--- src/rtl/button_debounce_pkg.sv ---
// ----------------------------------------------------------------------------
// button_debounce_pkg
//   Shared definitions for the button debounce front end.
//   - state_t      : 2-bit FSM state encoding (IDLE_LOW/WAIT_HIGH/IDLE_HIGH/
//                    WAIT_LOW = 00/01/10/11). The MSB of the IDLE states equals
//                    the debounced level they represent.
//   - GLITCH_W     : width of the optional rejected-transition counter.
//   - glitch_inc() : saturating increment used by that counter.
// ----------------------------------------------------------------------------
package button_debounce_pkg;

    typedef enum logic [1:0] {
        ST_IDLE_LOW  = 2'b00,
        ST_WAIT_HIGH = 2'b01,
        ST_IDLE_HIGH = 2'b10,
        ST_WAIT_LOW  = 2'b11
    } state_t;

    localparam int GLITCH_W = 8;
    localparam logic [GLITCH_W-1:0] GLITCH_MAX = {GLITCH_W{1'b1}};

    // Saturating increment: the counter sticks at all-ones rather than
    // wrapping, so a large reading can never be mistaken for a small one.
    function automatic logic [GLITCH_W-1:0] glitch_inc(input logic [GLITCH_W-1:0] cnt);
        if (cnt == GLITCH_MAX) begin
            return cnt;
        end
        return cnt + 1'b1;
    endfunction

endpackage

--- src/rtl/button_debounce_sync_chain.sv ---
// ----------------------------------------------------------------------------
// sync_chain
//   Parameterised flop chain that brings an asynchronous single-bit input
//   into the clk domain. All stages reset to 0. Reusable for any async pin.
//
// Parameters
//   STAGES  number of flops in the chain (>= 2 for metastability settling)
// Ports
//   clk    in  1  clock, rising edge
//   reset  in  1  asynchronous, active-high; clears every stage to 0
//   d      in  1  asynchronous input
//   q      out 1  synchronised output (last stage)
// ----------------------------------------------------------------------------
module sync_chain #(
    parameter int STAGES = 2
) (
    input  logic clk,
    input  logic reset,
    input  logic d,
    output logic q
);

    logic [STAGES-1:0] r_stage;

    genvar gi;
    generate
        for (gi = 0; gi < STAGES; gi++) begin : g_stage
            logic w_din;
            if (gi == 0) begin : g_first
                assign w_din = d;
            end else begin : g_rest
                assign w_din = r_stage[gi-1];
            end

            always_ff @(posedge clk or posedge reset) begin
                if (reset) begin
                    r_stage[gi] <= 1'b0;
                end else begin
                    r_stage[gi] <= w_din;
                end
            end
        end
    endgenerate

    assign q = r_stage[STAGES-1];

endmodule

--- src/rtl/button_debounce.sv ---
// ----------------------------------------------------------------------------
// button_debounce
//   Conditions a raw, bouncing button/switch pin. The pin is synchronised
//   into clk, then a level change is only accepted once the synchronised
//   value has held for STABLE_CYCLES consecutive samples after leaving an
//   IDLE state. Any opposite sample during qualification aborts and the
//   counter restarts from 0 on the next attempt (no partial credit).
//
//   Latency: if edge 0 is the first clk edge sampling a stable btn_in,
//   btn_level changes on edge SYNC_STAGES + STABLE_CYCLES.
//
// Parameters
//   SYNC_STAGES    synchroniser depth, >= 2
//   STABLE_CYCLES  stable samples needed to accept a change, >= 2
//   CNT_W          stability counter width, 2**CNT_W > STABLE_CYCLES-1
// Ports
//   clk           in   1  system clock, rising edge
//   reset         in   1  asynchronous assert, active-high (release must be
//                         synchronous to clk upstream)
//   btn_in        in   1  raw pin, asynchronous, may bounce
//   btn_level     out  1  debounced level, registered
//   btn_changed   out  1  registered 1-cycle pulse on every btn_level change
//   glitch_count  out  8  saturating count of aborted qualifications;
//                         only present when DEBOUNCE_GLITCH_CNT_EN is defined
//
// Build option
//   DEBOUNCE_GLITCH_CNT_EN : adds the glitch_count port and counter.
// ----------------------------------------------------------------------------
module button_debounce
    import button_debounce_pkg::*;
#(
    parameter int SYNC_STAGES   = 2,
    parameter int STABLE_CYCLES = 50000,
    parameter int CNT_W         = 16
) (
    input  logic clk,
    input  logic reset,
    input  logic btn_in,
    output logic btn_level,
    output logic btn_changed
`ifdef DEBOUNCE_GLITCH_CNT_EN
    ,
    output logic [GLITCH_W-1:0] glitch_count
`endif
);

    // The terminal compare fires at STABLE_CYCLES-1, so the counter never
    // needs to represent STABLE_CYCLES itself and cannot wrap.
    localparam logic [CNT_W-1:0] CNT_TERM = CNT_W'(STABLE_CYCLES - 1);

    logic              w_s;        // synchronised pin
    state_t            r_state;
    logic [CNT_W-1:0]  r_cnt;
    logic              r_level;
    logic              r_changed;
`ifdef DEBOUNCE_GLITCH_CNT_EN
    logic [GLITCH_W-1:0] r_glitch;
`endif

    sync_chain #(
        .STAGES (SYNC_STAGES)
    ) u_sync (
        .clk   (clk),
        .reset (reset),
        .d     (btn_in),
        .q     (w_s)
    );

    // State, counter and outputs all update on the same edge, so btn_level
    // and btn_changed are true registers with no path from btn_in.
    always_ff @(posedge clk or posedge reset) begin
        if (reset) begin
            r_state   <= ST_IDLE_LOW;
            r_cnt     <= '0;
            r_level   <= 1'b0;
            r_changed <= 1'b0;
`ifdef DEBOUNCE_GLITCH_CNT_EN
            r_glitch  <= '0;
`endif
        end else begin
            r_changed <= 1'b0;

            case (r_state)
                ST_IDLE_LOW: begin
                    r_cnt <= '0;
                    if (w_s) begin
                        r_state <= ST_WAIT_HIGH;
                    end
                end

                ST_WAIT_HIGH: begin
                    if (!w_s) begin
                        // Opposite sample: discard progress, count a glitch.
                        r_state <= ST_IDLE_LOW;
                        r_cnt   <= '0;
`ifdef DEBOUNCE_GLITCH_CNT_EN
                        r_glitch <= glitch_inc(r_glitch);
`endif
                    end else if (r_cnt == CNT_TERM) begin
                        r_state   <= ST_IDLE_HIGH;
                        r_cnt     <= '0;
                        r_level   <= 1'b1;
                        r_changed <= 1'b1;
                    end else begin
                        r_cnt <= r_cnt + 1'b1;
                    end
                end

                ST_IDLE_HIGH: begin
                    r_cnt <= '0;
                    if (!w_s) begin
                        r_state <= ST_WAIT_LOW;
                    end
                end

                ST_WAIT_LOW: begin
                    if (w_s) begin
                        r_state <= ST_IDLE_HIGH;
                        r_cnt   <= '0;
`ifdef DEBOUNCE_GLITCH_CNT_EN
                        r_glitch <= glitch_inc(r_glitch);
`endif
                    end else if (r_cnt == CNT_TERM) begin
                        r_state   <= ST_IDLE_LOW;
                        r_cnt     <= '0;
                        r_level   <= 1'b0;
                        r_changed <= 1'b1;
                    end else begin
                        r_cnt <= r_cnt + 1'b1;
                    end
                end

                default: begin
                    r_state <= ST_IDLE_LOW;
                    r_cnt   <= '0;
                    r_level <= 1'b0;
                end
            endcase
        end
    end

    assign btn_level   = r_level;
    assign btn_changed = r_changed;
`ifdef DEBOUNCE_GLITCH_CNT_EN
    assign glitch_count = r_glitch;
`endif

endmodule

--- config.mk ---
export PLATFORM = ihp-sg13g2
export DESIGN_NAME = button_debounce
export DESIGN_NICKNAME = d
export VERILOG_FILES = /design/src/rtl/button_debounce_pkg.sv /design/src/rtl/button_debounce_sync_chain.sv /design/src/rtl/button_debounce.sv
export SDC_FILE = /design/constraint.sdc
export NUM_CORES = 1
export LEC_CHECK = 0
export ABC_AREA = 1
export BUFFER_PORTS_ARGS = -buffer_cell sg13g2_buf_4
export CAP_MARGIN = 25
export CELL_PAD_IN_SITES_DETAIL_PLACEMENT = 1
export CELL_PAD_IN_SITES_GLOBAL_PLACEMENT = 2
export CORE_MARGIN = 22
export CORE_UTILIZATION = 45
export CTS_BUF_LIST = sg13g2_buf_4
export DETAILED_ROUTE_END_ITERATION = 12
export PLACE_DENSITY = 0.95
export SLEW_MARGIN = 5
export SYNTH_ARGS = -nofsm -noshare
export SYNTH_HDL_FRONTEND = slang
export SYNTH_SLANG_ARGS = --single-unit
--- constraint.sdc ---
create_clock -name clk -period 2.7 [get_ports clk]
set_clock_uncertainty 0.15 [all_clocks]
set_input_delay 0.54 -clock clk [delete_from_list [all_inputs] [get_ports clk]]
set_output_delay 0.54 -clock clk [all_outputs]
set_load 0.03 [all_outputs]
---- After elaboration in Yosys (flattened, before gate mapping) ----
Index checks and enable logic that the tools add are counted.
word-level totals
  flip-flop bits (word level) ............. 22
  input port bits ......................... 3
  output and inout port bits .............. 2
  logic and storage cells ................. 44
cells by class
  add/sub/neg operators ................... 1
  equality and inequality tests ........... 12
  mux-type cells .......................... 20
  reductions and logical operators ........ 5
operators with widths
  operator               count
  $mux 16                3
  $pmux 16 s3            1
  $add 16x1->16 const B  1
  $eq 16x16->1 const B   1
  $mux 2                 6
  $ne 2x2->1 const B     4
  $pmux 2 s4             1
  $mux 1                 7
  $reduce_and 5->1       1
  $eq 2x2->1 const B     2
  $ne 2x1->1 const B     2
  $pmux 1 s2             2
  $reduce_and 4->1       1
  $ne 3x2->1 const B     1
  $ne 3x3->1 const B     1
  $eq 2x1->1 const B     1
  $logic_not 2->1        1
  $reduce_bool 2->1      1
  $reduce_or 2->1        1

---- Logic depth before layout (Yosys ltp) ----
Gate-level depths: netlist (run 1).
  depth after elaboration ................. 4
  mapped depth ............................ 9
  mapped depth without buffers ............ 9

---- By module ----
A second synthesis (run 1) with hierarchy kept.
unflattened totals
  cell total of the unflattened synthesis .. 107
  area, all modules ....................... 1783.6 um^2
by module, submodules not included
  module           times used  cells an instance  area each (um^2)  seq. area each (um^2)
  button_debounce  1           104                1678.3            979.8
  sync_chain       1           3                  105.2             98.0

---- Worst setup path before layout (run 1) ----
Ideal clock, no wire load.
  kind .................................... reg2reg
  start ................................... register r_cnt[0]
  end ..................................... register r_cnt[15]
  setup time .............................. 0.119 ns
  data arrival time ....................... 1.156 ns
  required time ........................... 2.431 ns
  setup slack ............................. 1.275 ns
  cell stages (with the launch flop) ...... 10
  path buffers ............................ 0
  clock period less this slack ............ 1.425 ns
  cells stage by stage .................... dfrbpq_1 nand2_2 nor3_2 nand4_1 nor3_2 nand3_1 nor3_2 nand2_2 nand2b_2 nor2b_2
between the ends
  cells in the longest elaborated chain, start to end .. 4
  elaborated cells on any way between the ends .. 6
  classes of those cells .................. 1 x add/sub; 1 x eq/ne; 4 x mux
RTL lines
  item                                           line                                           text
  start: declaration                             button_debounce.sv:53                          logic [CNT_W-1:0] r_cnt;
  start signal: assignment                       button_debounce.sv:105                         r_cnt <= r_cnt + 1'b1;
  start signal: assignment                       button_debounce.sv:129                         r_cnt <= r_cnt + 1'b1;
  $add 16x1->16 or $eq 16x16->1 (tied branches)  --
  $mux 16 *                                      button_debounce.sv:99, button_debounce.sv:123
  $mux 16 (on tied branches)                     button_debounce.sv:92, button_debounce.sv:117
  $pmux 16 s3 *                                  button_debounce.sv:83                          case (r_state)
Mark *: on every way between the ends. The rest lies on a longest branch, timed or not.
A chain may end at the register's enable or synchronous reset.

---- Worst setup path in the final report (run 1) ----
Same ends and word-level chain as after synthesis.

==> reports/summary.txt, run 1 <==
H-tree levels -> 2
WS Path Type -> reg -> reg
PostCTS Resize Cnt -> 0
drt drc -> 0
die area -> 11300 um2
dpl ws -> 1.07 ns
CTS tree -> done
leading cell type in the layout, fill and taps excluded -> dfrbpq_1
n_diodes -> 0
multi-input logic area -> 584 um2
number of global-route vias before repair -> 744
max-fanout violation count -> 0
clk root buf -> buf_4
worst vdd ir -> 1.44 mV
largest net degree at the start of global routing -> 9
initial antenna violation count -> 0
Setup crit start kind -> register
Ports -> 5
crit path time final -> 1.63 ns
Num CTS Buffers -> 5
worst skew pair latency -> 0.19 ns
1st-iter DRT viols -> 25
core area -> 3740 um2
CTS Buffer Depth -> 2
post-synthesis cell type count -> 20
Pleak -> 110 nW
Post-CTS Setup Bufs -> 0
slew at the pin closest to its max-slew limit -> 0.224 ns
GRT overflow -> 0
final WL -> 2.48 mm
RSZ-0062 raised after global routing -> false
dpl cell area -> 1820 um2
worst r2r path cells -> 9
CP endpoint -> r_cnt[15]
Final #Nets -> 118
first-pass GRT wire length -> 4.36 mm
fmax -> 615 MHz
num rows -> 16
setup TNS -> 0 ns
endpoints failing setup -> 0
max_slew headroom -> 91.1%
design area -> 1910 um2
Cells after DPL -> 108
dpl hpwl -> 1.88 mm
syn_nets -> 105
drt via density -> 5.91
Port Buffers -> 4
final hold slack -> 0.0520 ns
syn_area_per_cell -> 17.2 um2
Worst R2R Setup Slack -> 1.07 ns
Storage cell area -> 1080 um2
gr usage total -> 3.70%
fraction of layout cells with a size suffix above 1 -> 13.9%
period utilization -> 60.2%
Worst Path Max Fanout -> 5
Gate Count Post-Synth -> 102
HP Class -> reg -> reg
Layout Area Growth over Synthesis -> 8.91%
commonest non-fill, non-tap cells in the layout -> dfrbpq_1, nor2_1, inv_1, nor3_1, buf_4
Critical Path RT -> 2.63 ns
FF-to-FF Start -> r_cnt[0]
max-slew violations -> 0
sequential-to-total area share from yosys stat -> 61.6%
Post-DRT Antenna Nets -> 0
Netlist Area Pre-Place -> 1750 um2
die width -> 106 um
Die Y -> 106 um
worst setup path start -> r_cnt[0]
Tot Pwr -> 598 uW
Cell Count, Final, Fillers Out -> 115
Clk pin slew, worst setup/hold paths -> 0.05 ns
fin util -> 50.9%
Starting Density -> 46.8%
via count -> 680
Setup crit end kind -> register
Fillers -> 260
drt wl/cell -> 21.5 um
crit path DAT -> 1.55 ns
CTS Sinks -> 22
Seq cells post-synth -> 22
drt pass-1 iters -> 4
status -> finished clean
final hold violation count -> 0
Taps Inserted -> 0
GP Congestion -> 0.453
power per cell area -> 313 nW/um2
Final WS setup -> 1.07 ns
CTS Hold Bufs -> 0
r2r endpoint -> r_cnt[15]
max cap viols -> 0
synth warn -> 1
==> layer usage <==
layer / track usage [%] / up-vias / routed length [um]
Metal5: 0 / - / 0
Metal4: 0 / 0 / 11
Metal3: 5.93 / 6 / 1060
Metal2: 9.33 / 304 / 1410
Metal1: - / 370 / -
==> where the power goes <==
group | internal, mW | total, mW | switching [mW]
Clock | 0.0705 | 0.143 | 0.0726
Combinational | 0.00356 | 0.0118 | 0.00818
Sequential | 0.441 | 0.443 | 0.00136
Total | 0.515 | 0.598 | 0.0822
==> synth_stat cells <==
cell type,number,share of area (%)
a21oi_1,1,0.52
nand3_1,4,2.1
nand2b_2,1,0.83
nand4_1,1,0.62
nor3_2,3,2.8
dfrbpq_1,22,62
nor4_1,1,0.62
nand2_1,7,2.9
and2_1,1,0.52
xnor2_1,1,0.83
inv_1,15,4.7
mux2_1,1,1.0
buf_1,1,0.41
nor2b_2,1,0.73
o21ai_1,3,1.6
nor2_1,20,8.3
nand2b_1,1,0.52
nor2b_1,2,1.0
nand2_2,2,1.2
nor3_1,14,7.3
==> sequential cells by signal (all words and copies together) (netlist names) <==
name,flops
btn_level,1
btn_changed,1
u_sync.q,1
r_cnt,16
u_sync.g_stage.w_din,1
r_state,2
==> cells by family after synthesis <==
group,count (synthesis),share of synthesized area (%)
buf+inv,16,5.08
flops,22,61.6
xor+xnor,1,0.829
mux,1,1.04
simple gates,58,29.4
compound gates,4,2.07
==> worst min-delay path by stage <==
stage / start / endpoint / slack, ns / depth (start not counted)
2_1_floorplan: u_sync.g_stage[1].w_din / u_sync.q / 0.03 / 0
3_3_place_gp: u_sync.g_stage[1].w_din / u_sync.q / 0.04 / 0
3_5_place_dp: u_sync.g_stage[1].w_din / u_sync.q / 0.04 / 0
4_1_cts: u_sync.g_stage[1].w_din / u_sync.q / 0.06 / 0
5_1_grt: u_sync.g_stage[1].w_din / u_sync.q / 0.06 / 0
6_report: u_sync.g_stage[1].w_din / u_sync.q / 0.05 / 0
==> cell type report <==
| cell class | instances | share of cell area [%] |
|---|---|---|
| clock inverter | 2 | 0.571 |
| clock buffer | 5 | 3.81 |
| timing repair buffer | 7 | 4.19 |
| sequential | 22 | 56.5 |
| multi-input combinational | 64 | 30.6 |
| inverter | 15 | 4.28 |
==> worst max-delay path, stage by stage, from the launching register on <==
cell      delay [ns]
dfrbpq_1        0.21
nand2_2         0.07
nor3_2          0.15
nand4_1         0.21
nor3_2          0.16
nand3_1         0.17
nor3_2          0.18
nand2_2         0.09
nand2b_2        0.04
nor2b_2         0.09
(Power assumes the default switching activity.)
==> inputs of run 2 (changes only) <==
CORE_UTILIZATION = 41   (was 45)
PLACE_DENSITY = 0.88   (was 0.95)
clock period = 1.7 ns   (was 2.7 ns; I/O delays follow)
==> run 2 against run 1 <==
  * Global-route usage fell by 0.11 points
  * Highest routed layer unchanged
  * Sequential power grew 59%
  * Critical endpoint unchanged
  * Hold slack lost 0.0024 ns
==> reports/summary.txt, run 2 (synthesis results as in run 1) <==
Max stage delay cell, worst path -> dfrbpq_1
CTS Sinks -> 22
initial antenna violation count -> 0
H-tree levels -> 2
drt wl/cell -> 22.2 um
Largest register FFs -> 16
crit path DAT -> 1.50 ns
setup TNS -> 0 ns
Final #Nets -> 121
Worst Path Max Fanout -> 4
min-delay src -> u_sync.g_stage[1].w_din
Cell Count, Final, Fillers Out -> 118
drt via density -> 5.95
period utilization -> 92.4%
Storage cell area -> 1080 um2
max cap viols -> 0
Fillers -> 288
worst skew pair latency -> 0.19 ns
status -> finished clean
via count -> 702
max-slew violations -> 0
Layout Area Growth over Synthesis -> 10.2%
number of global-route vias before repair -> 789
Taps Inserted -> 0
CP Depth -> 9
n_diodes -> 0
slew at the pin closest to its max-slew limit -> 0.237 ns
GP Congestion -> 0.458
Port Buffers -> 4
CTS Hold Bufs -> 0
Num CTS Buffers -> 5
PostCTS Resize Cnt -> 0
commonest non-fill, non-tap cells in the layout -> dfrbpq_1, nor2_1, inv_1, nor3_1, buf_4
fraction of layout cells with a size suffix above 1 -> 13.6%
FF-to-FF Start -> r_cnt[0]
fmax -> 636 MHz
worst path bufs/invs -> 0
drt drc -> 0
GRT overflow -> 0
clk root buf -> buf_4
CTS Buffer Depth -> 2
Cells after DPL -> 109
worst setup path start -> r_cnt[0]
largest net degree at the start of global routing -> 9
first-pass GRT wire length -> 4.63 mm
gr usage total -> 3.60%
WS Path Type -> reg -> reg
max-fanout violation count -> 0
Die Y -> 109 um
critical path, cell by cell -> nand2_2, nor3_2, nand4_1, nor3_2, nand3_1, nor3_2, nand2_2, nand2b_2, nor2b_2
Clk pin slew, worst setup/hold paths -> 0.04 ns
worst hold stages -> 0
dpl hpwl -> 1.91 mm
leading cell type in the layout, fill and taps excluded -> dfrbpq_1
multi-input logic area -> 584 um2
drt pass-1 iters -> 4
critical path's largest stage delay -> 0.21 ns
Setup crit end kind -> register
worst vdd ir -> 2.37 mV
final WL -> 2.62 mm
crit path time final -> 1.57 ns
Starting Density -> 42.0%
CTS tree -> done
Pleak -> 135 nW
power per cell area -> 493 nW/um2
final hold violation count -> 0
Critical Path RT -> 1.62 ns
most frequent CP cell -> nor3_2
Setup crit start kind -> register
num rows -> 17
worst r2r path cells -> 9
core area -> 4160 um2
die area -> 12000 um2
die width -> 109 um
1st-iter DRT viols -> 33
Largest regs -> r_cnt: 16 flops, r_state: 2 flops
Ports -> 5
HP Class -> reg -> reg
Biggest register -> r_cnt
CP delay by family, top -> simple AND/OR/NAND/NOR gates
Post-DRT Antenna Nets -> 0
endpoints failing setup -> 0
max_slew headroom -> 90.6%
==> run 2: cell types whose count changed in the layout (fill, tap and decap cells not counted) <==
| cell | before | now |
|---|---|---|
| buf_1 | 3 | 6 |
==> run 2: final timing paths <==
path,endpoint,slack [ns]
worst max-delay path,r_cnt[15],0.13
worst min-delay path,u_sync.q,0.05
worst max register to register,r_cnt[15],0.13
worst min register to register,u_sync.q,0.05
max in group asynchronous,r_cnt[7],0.74
min in group asynchronous,btn_level,0.36
==> run 2: metrics by stage <==
step           setup WS [ns]  instance area (um2)  hold WS [ns]  util (%)  power [mW]
2_1_floorplan          0.275                 1750        0.0336         -       0.723
3_3_place_gp           0.225                 1830        0.0361      44.0       0.731
3_5_place_dp           0.136                 1830        0.0399      44.0       0.732
4_1_cts                0.110                 1910        0.0521      46.0       0.959
5_1_grt              -0.0154                 1930        0.0591      46.3       0.981
6_report               0.129                 1930        0.0496      46.3       0.951
==> run 2: final cells by class <==
cell class	instances	share of cell area [%]
inverter	15	4.23
multi-input combinational	64	30.3
timing repair buffer	10	5.27
clock inverter	2	0.564
sequential	22	55.9
clock buffer	5	3.76
==> run 2: worst reg2reg max path: stages (launching register included) <==
cell and delay, ns:
dfrbpq_1 0.21, nand2_2 0.07, nor3_2 0.09, nand4_1 0.19
nor3_2 0.17, nand3_1 0.17, nor3_2 0.18, nand2_2 0.09
nand2b_2 0.04, nor2b_2 0.09
==> run 2: power breakdown <==
part	switching (mW)	internal (mW)	total (mW)
sequential	0.00219	0.701	0.703
combinational	0.0134	0.00566	0.0190
clock	0.117	0.112	0.229
==> run 2: per-layer routing <==
metal	global-route usage, %	routed length (um)
Metal3	5.74	1120
Metal5	0	0
Metal4	0	37
Metal2	9.07	1460
==> run 2: repair_timing <==
action / CTS / global route
setup buffers: 0 / 2
setup endpoints to repair: 0 / 1
hold endpoints to repair: 0 / 0
==> inputs of run 3 (changes only) <==
clock period = 1.6 ns   (was 1.7 ns; I/O delays follow)
==> run 3 against run 2 <==
  * Cell area rose by 1.3%
  * Sequential cell count did not move
  * Clock power rose by 2%
  * Core utilization rose by 0.61 points
  * Fmax rose by 5.1%
  * Cell count rose by 2.5%
  * Sequential share of layout area fell by 0.73 points
  * Routed wire length barely moved
  * Global-route usage fell by 0.30 points
  * Clock-buffer cell count did not move
  * Via count rose by 0.71%
  * Critical path type unchanged
  * Critical endpoint unchanged
==> reports/summary.txt, run 3 (synthesis results as in run 1) <==
Ports -> 5
Starting Density -> 42.0%
status -> finished clean
Port Buffers -> 4
num rows -> 17
CP endpoint -> r_cnt[15]
final hold slack -> 0.0508 ns
die width -> 109 um
Final #Nets -> 124
CTS Sinks -> 22
Worst Path Max Fanout -> 4
Largest regs -> r_cnt: 16 flops, r_state: 2 flops
Largest register FFs -> 16
HP Class -> reg -> reg
largest net degree at the start of global routing -> 9
crit path time final -> 1.50 ns
Setup crit end kind -> register
clk root buf -> buf_4
CTS Hold Bufs -> 0
WL Metal4 -> 32 um
Fillers -> 287
max cap viols -> 0
Num CTS Buffers -> 5
Setup crit start kind -> register
Pleak -> 134 nW
most frequent CP cell -> nor3_2
fraction of layout cells with a size suffix above 1 -> 14.9%
CTS tree -> done
drt drc -> 0
max-fanout violation count -> 0
fmax -> 669 MHz
Taps Inserted -> 0
worst skew pair latency -> 0.19 ns
worst hold stages -> 0
CTS Buffer Depth -> 2
critical path, cell by cell -> nand2_2, nor3_2, nand4_1, nor3_2, nand3_1, nor3_2, nand2_2, nand2b_2, nor2b_2
1st-iter DRT viols -> 28
Max stage delay cell, worst path -> dfrbpq_1
commonest non-fill, non-tap cells in the layout -> dfrbpq_1, nor2_1, inv_1, nor3_1, buf_4
endpoints failing setup -> 0
Die Y -> 109 um
number of global-route vias before repair -> 740
drt pass-1 iters -> 4
critical path's largest stage delay -> 0.21 ns
initial antenna violation count -> 0
max_slew headroom -> 92.4%
worst setup path start -> r_cnt[0]
DR WL Metal3 -> 1.01 mm
Layout Area Growth over Synthesis -> 11.6%
worst vdd ir -> 2.10 mV
H-tree levels -> 2
Cells after DPL -> 110
max-slew violations -> 0
FF-to-FF Start -> r_cnt[0]
slew at the pin closest to its max-slew limit -> 0.191 ns
first-pass GRT wire length -> 4.30 mm
PostCTS Resize Cnt -> 0
final hold violation count -> 0
gr usage total -> 3.30%
final WL -> 2.62 mm
Critical Path RT -> 1.52 ns
leading cell type in the layout, fill and taps excluded -> dfrbpq_1
WS Path Type -> reg -> reg
power per cell area -> 513 nW/um2
period utilization -> 93.5%
Post-DRT Antenna Nets -> 0
Post-CTS Setup Bufs -> 0
drt via density -> 5.84
core area -> 4160 um2
Storage cell area -> 1080 um2
Cell Count, Final, Fillers Out -> 121
Biggest register -> r_cnt
Metal2 WL -> 1.57 mm
Tot Pwr -> 1.00 mW
r2r endpoint -> r_cnt[15]
via count -> 707
n_diodes -> 0
GP Congestion -> 0.458
multi-input logic area -> 584 um2
crit path DAT -> 1.41 ns
die area -> 12000 um2
GRT overflow -> 0
dpl hpwl -> 1.90 mm
setup TNS -> 0 ns
worst r2r path cells -> 9
Worst R2R Setup Slack -> 0.10 ns
drt wl/cell -> 21.6 um
Clk pin slew, worst setup/hold paths -> 0.04 ns
[run 3: cell types whose count changed in the layout (fill, tap and decap cells not counted), sizes merged]
| cell | before | now |
|---|---|---|
| buf | 15 | 18 |
[run 3: worst min-delay path by stage]
stage | slack [ns] | to | startpoint
final | 0.05 | u_sync.q | u_sync.g_stage[1].w_din
after detailed placement | 0.04 | u_sync.q | u_sync.g_stage[1].w_din
after CTS | 0.05 | u_sync.q | u_sync.g_stage[1].w_din
after global routing | 0.05 | u_sync.g_stage[1].w_din | btn_in
after floorplan | 0.03 | u_sync.q | u_sync.g_stage[1].w_din
after global placement | 0.03 | u_sync.q | u_sync.g_stage[1].w_din
[run 3: worst max-delay path, delay by kind of cell, from the launching register on]
kind	cells	cell delay (ns)
simple gates	9	1.02
flops	1	0.21
[run 3: metrics by stage]
| step | util, % | area, um2 | setup slack (ns) |
|---|---|---|---|
| 5_1_grt | 46.9 | 1950 | -0.0232 |
| 6_report | 46.9 | 1950 | 0.105 |
| 4_1_cts | 46.2 | 1930 | 0.106 |
| 3_5_place_dp | 44.2 | 1840 | 0.112 |
| 2_1_floorplan | - | 1750 | 0.175 |
| 3_3_place_gp | 44.2 | 1840 | 0.192 |
[run 3: layout make-up]
| cell class | count | area share, % |
|---|---|---|
| sequential | 22 | 55.2 |
| multi-input combinational | 64 | 29.9 |
| timing repair buffer | 13 | 6.50 |
| inverter | 15 | 4.18 |
| clock buffer | 5 | 3.71 |
| clock inverter | 2 | 0.557 |
[run 3: layer usage]
| metal | share of wire, % | vias to the layer above | track usage [%] |
|---|---|---|---|
| Metal2 | 60 | 315 | 8.87 |
| Metal5 | 0 | - | 0 |
| Metal4 | 1.2 | 0 | 0 |
| Metal1 | - | 385 | - |
| Metal3 | 39 | 7 | 4.85 |
[run 3: power by group]
group	internal, mW	switching, mW
Combinational	0.00653	0.0140
Sequential	0.745	0.00244
Clock	0.119	0.115
Total	0.870	0.131
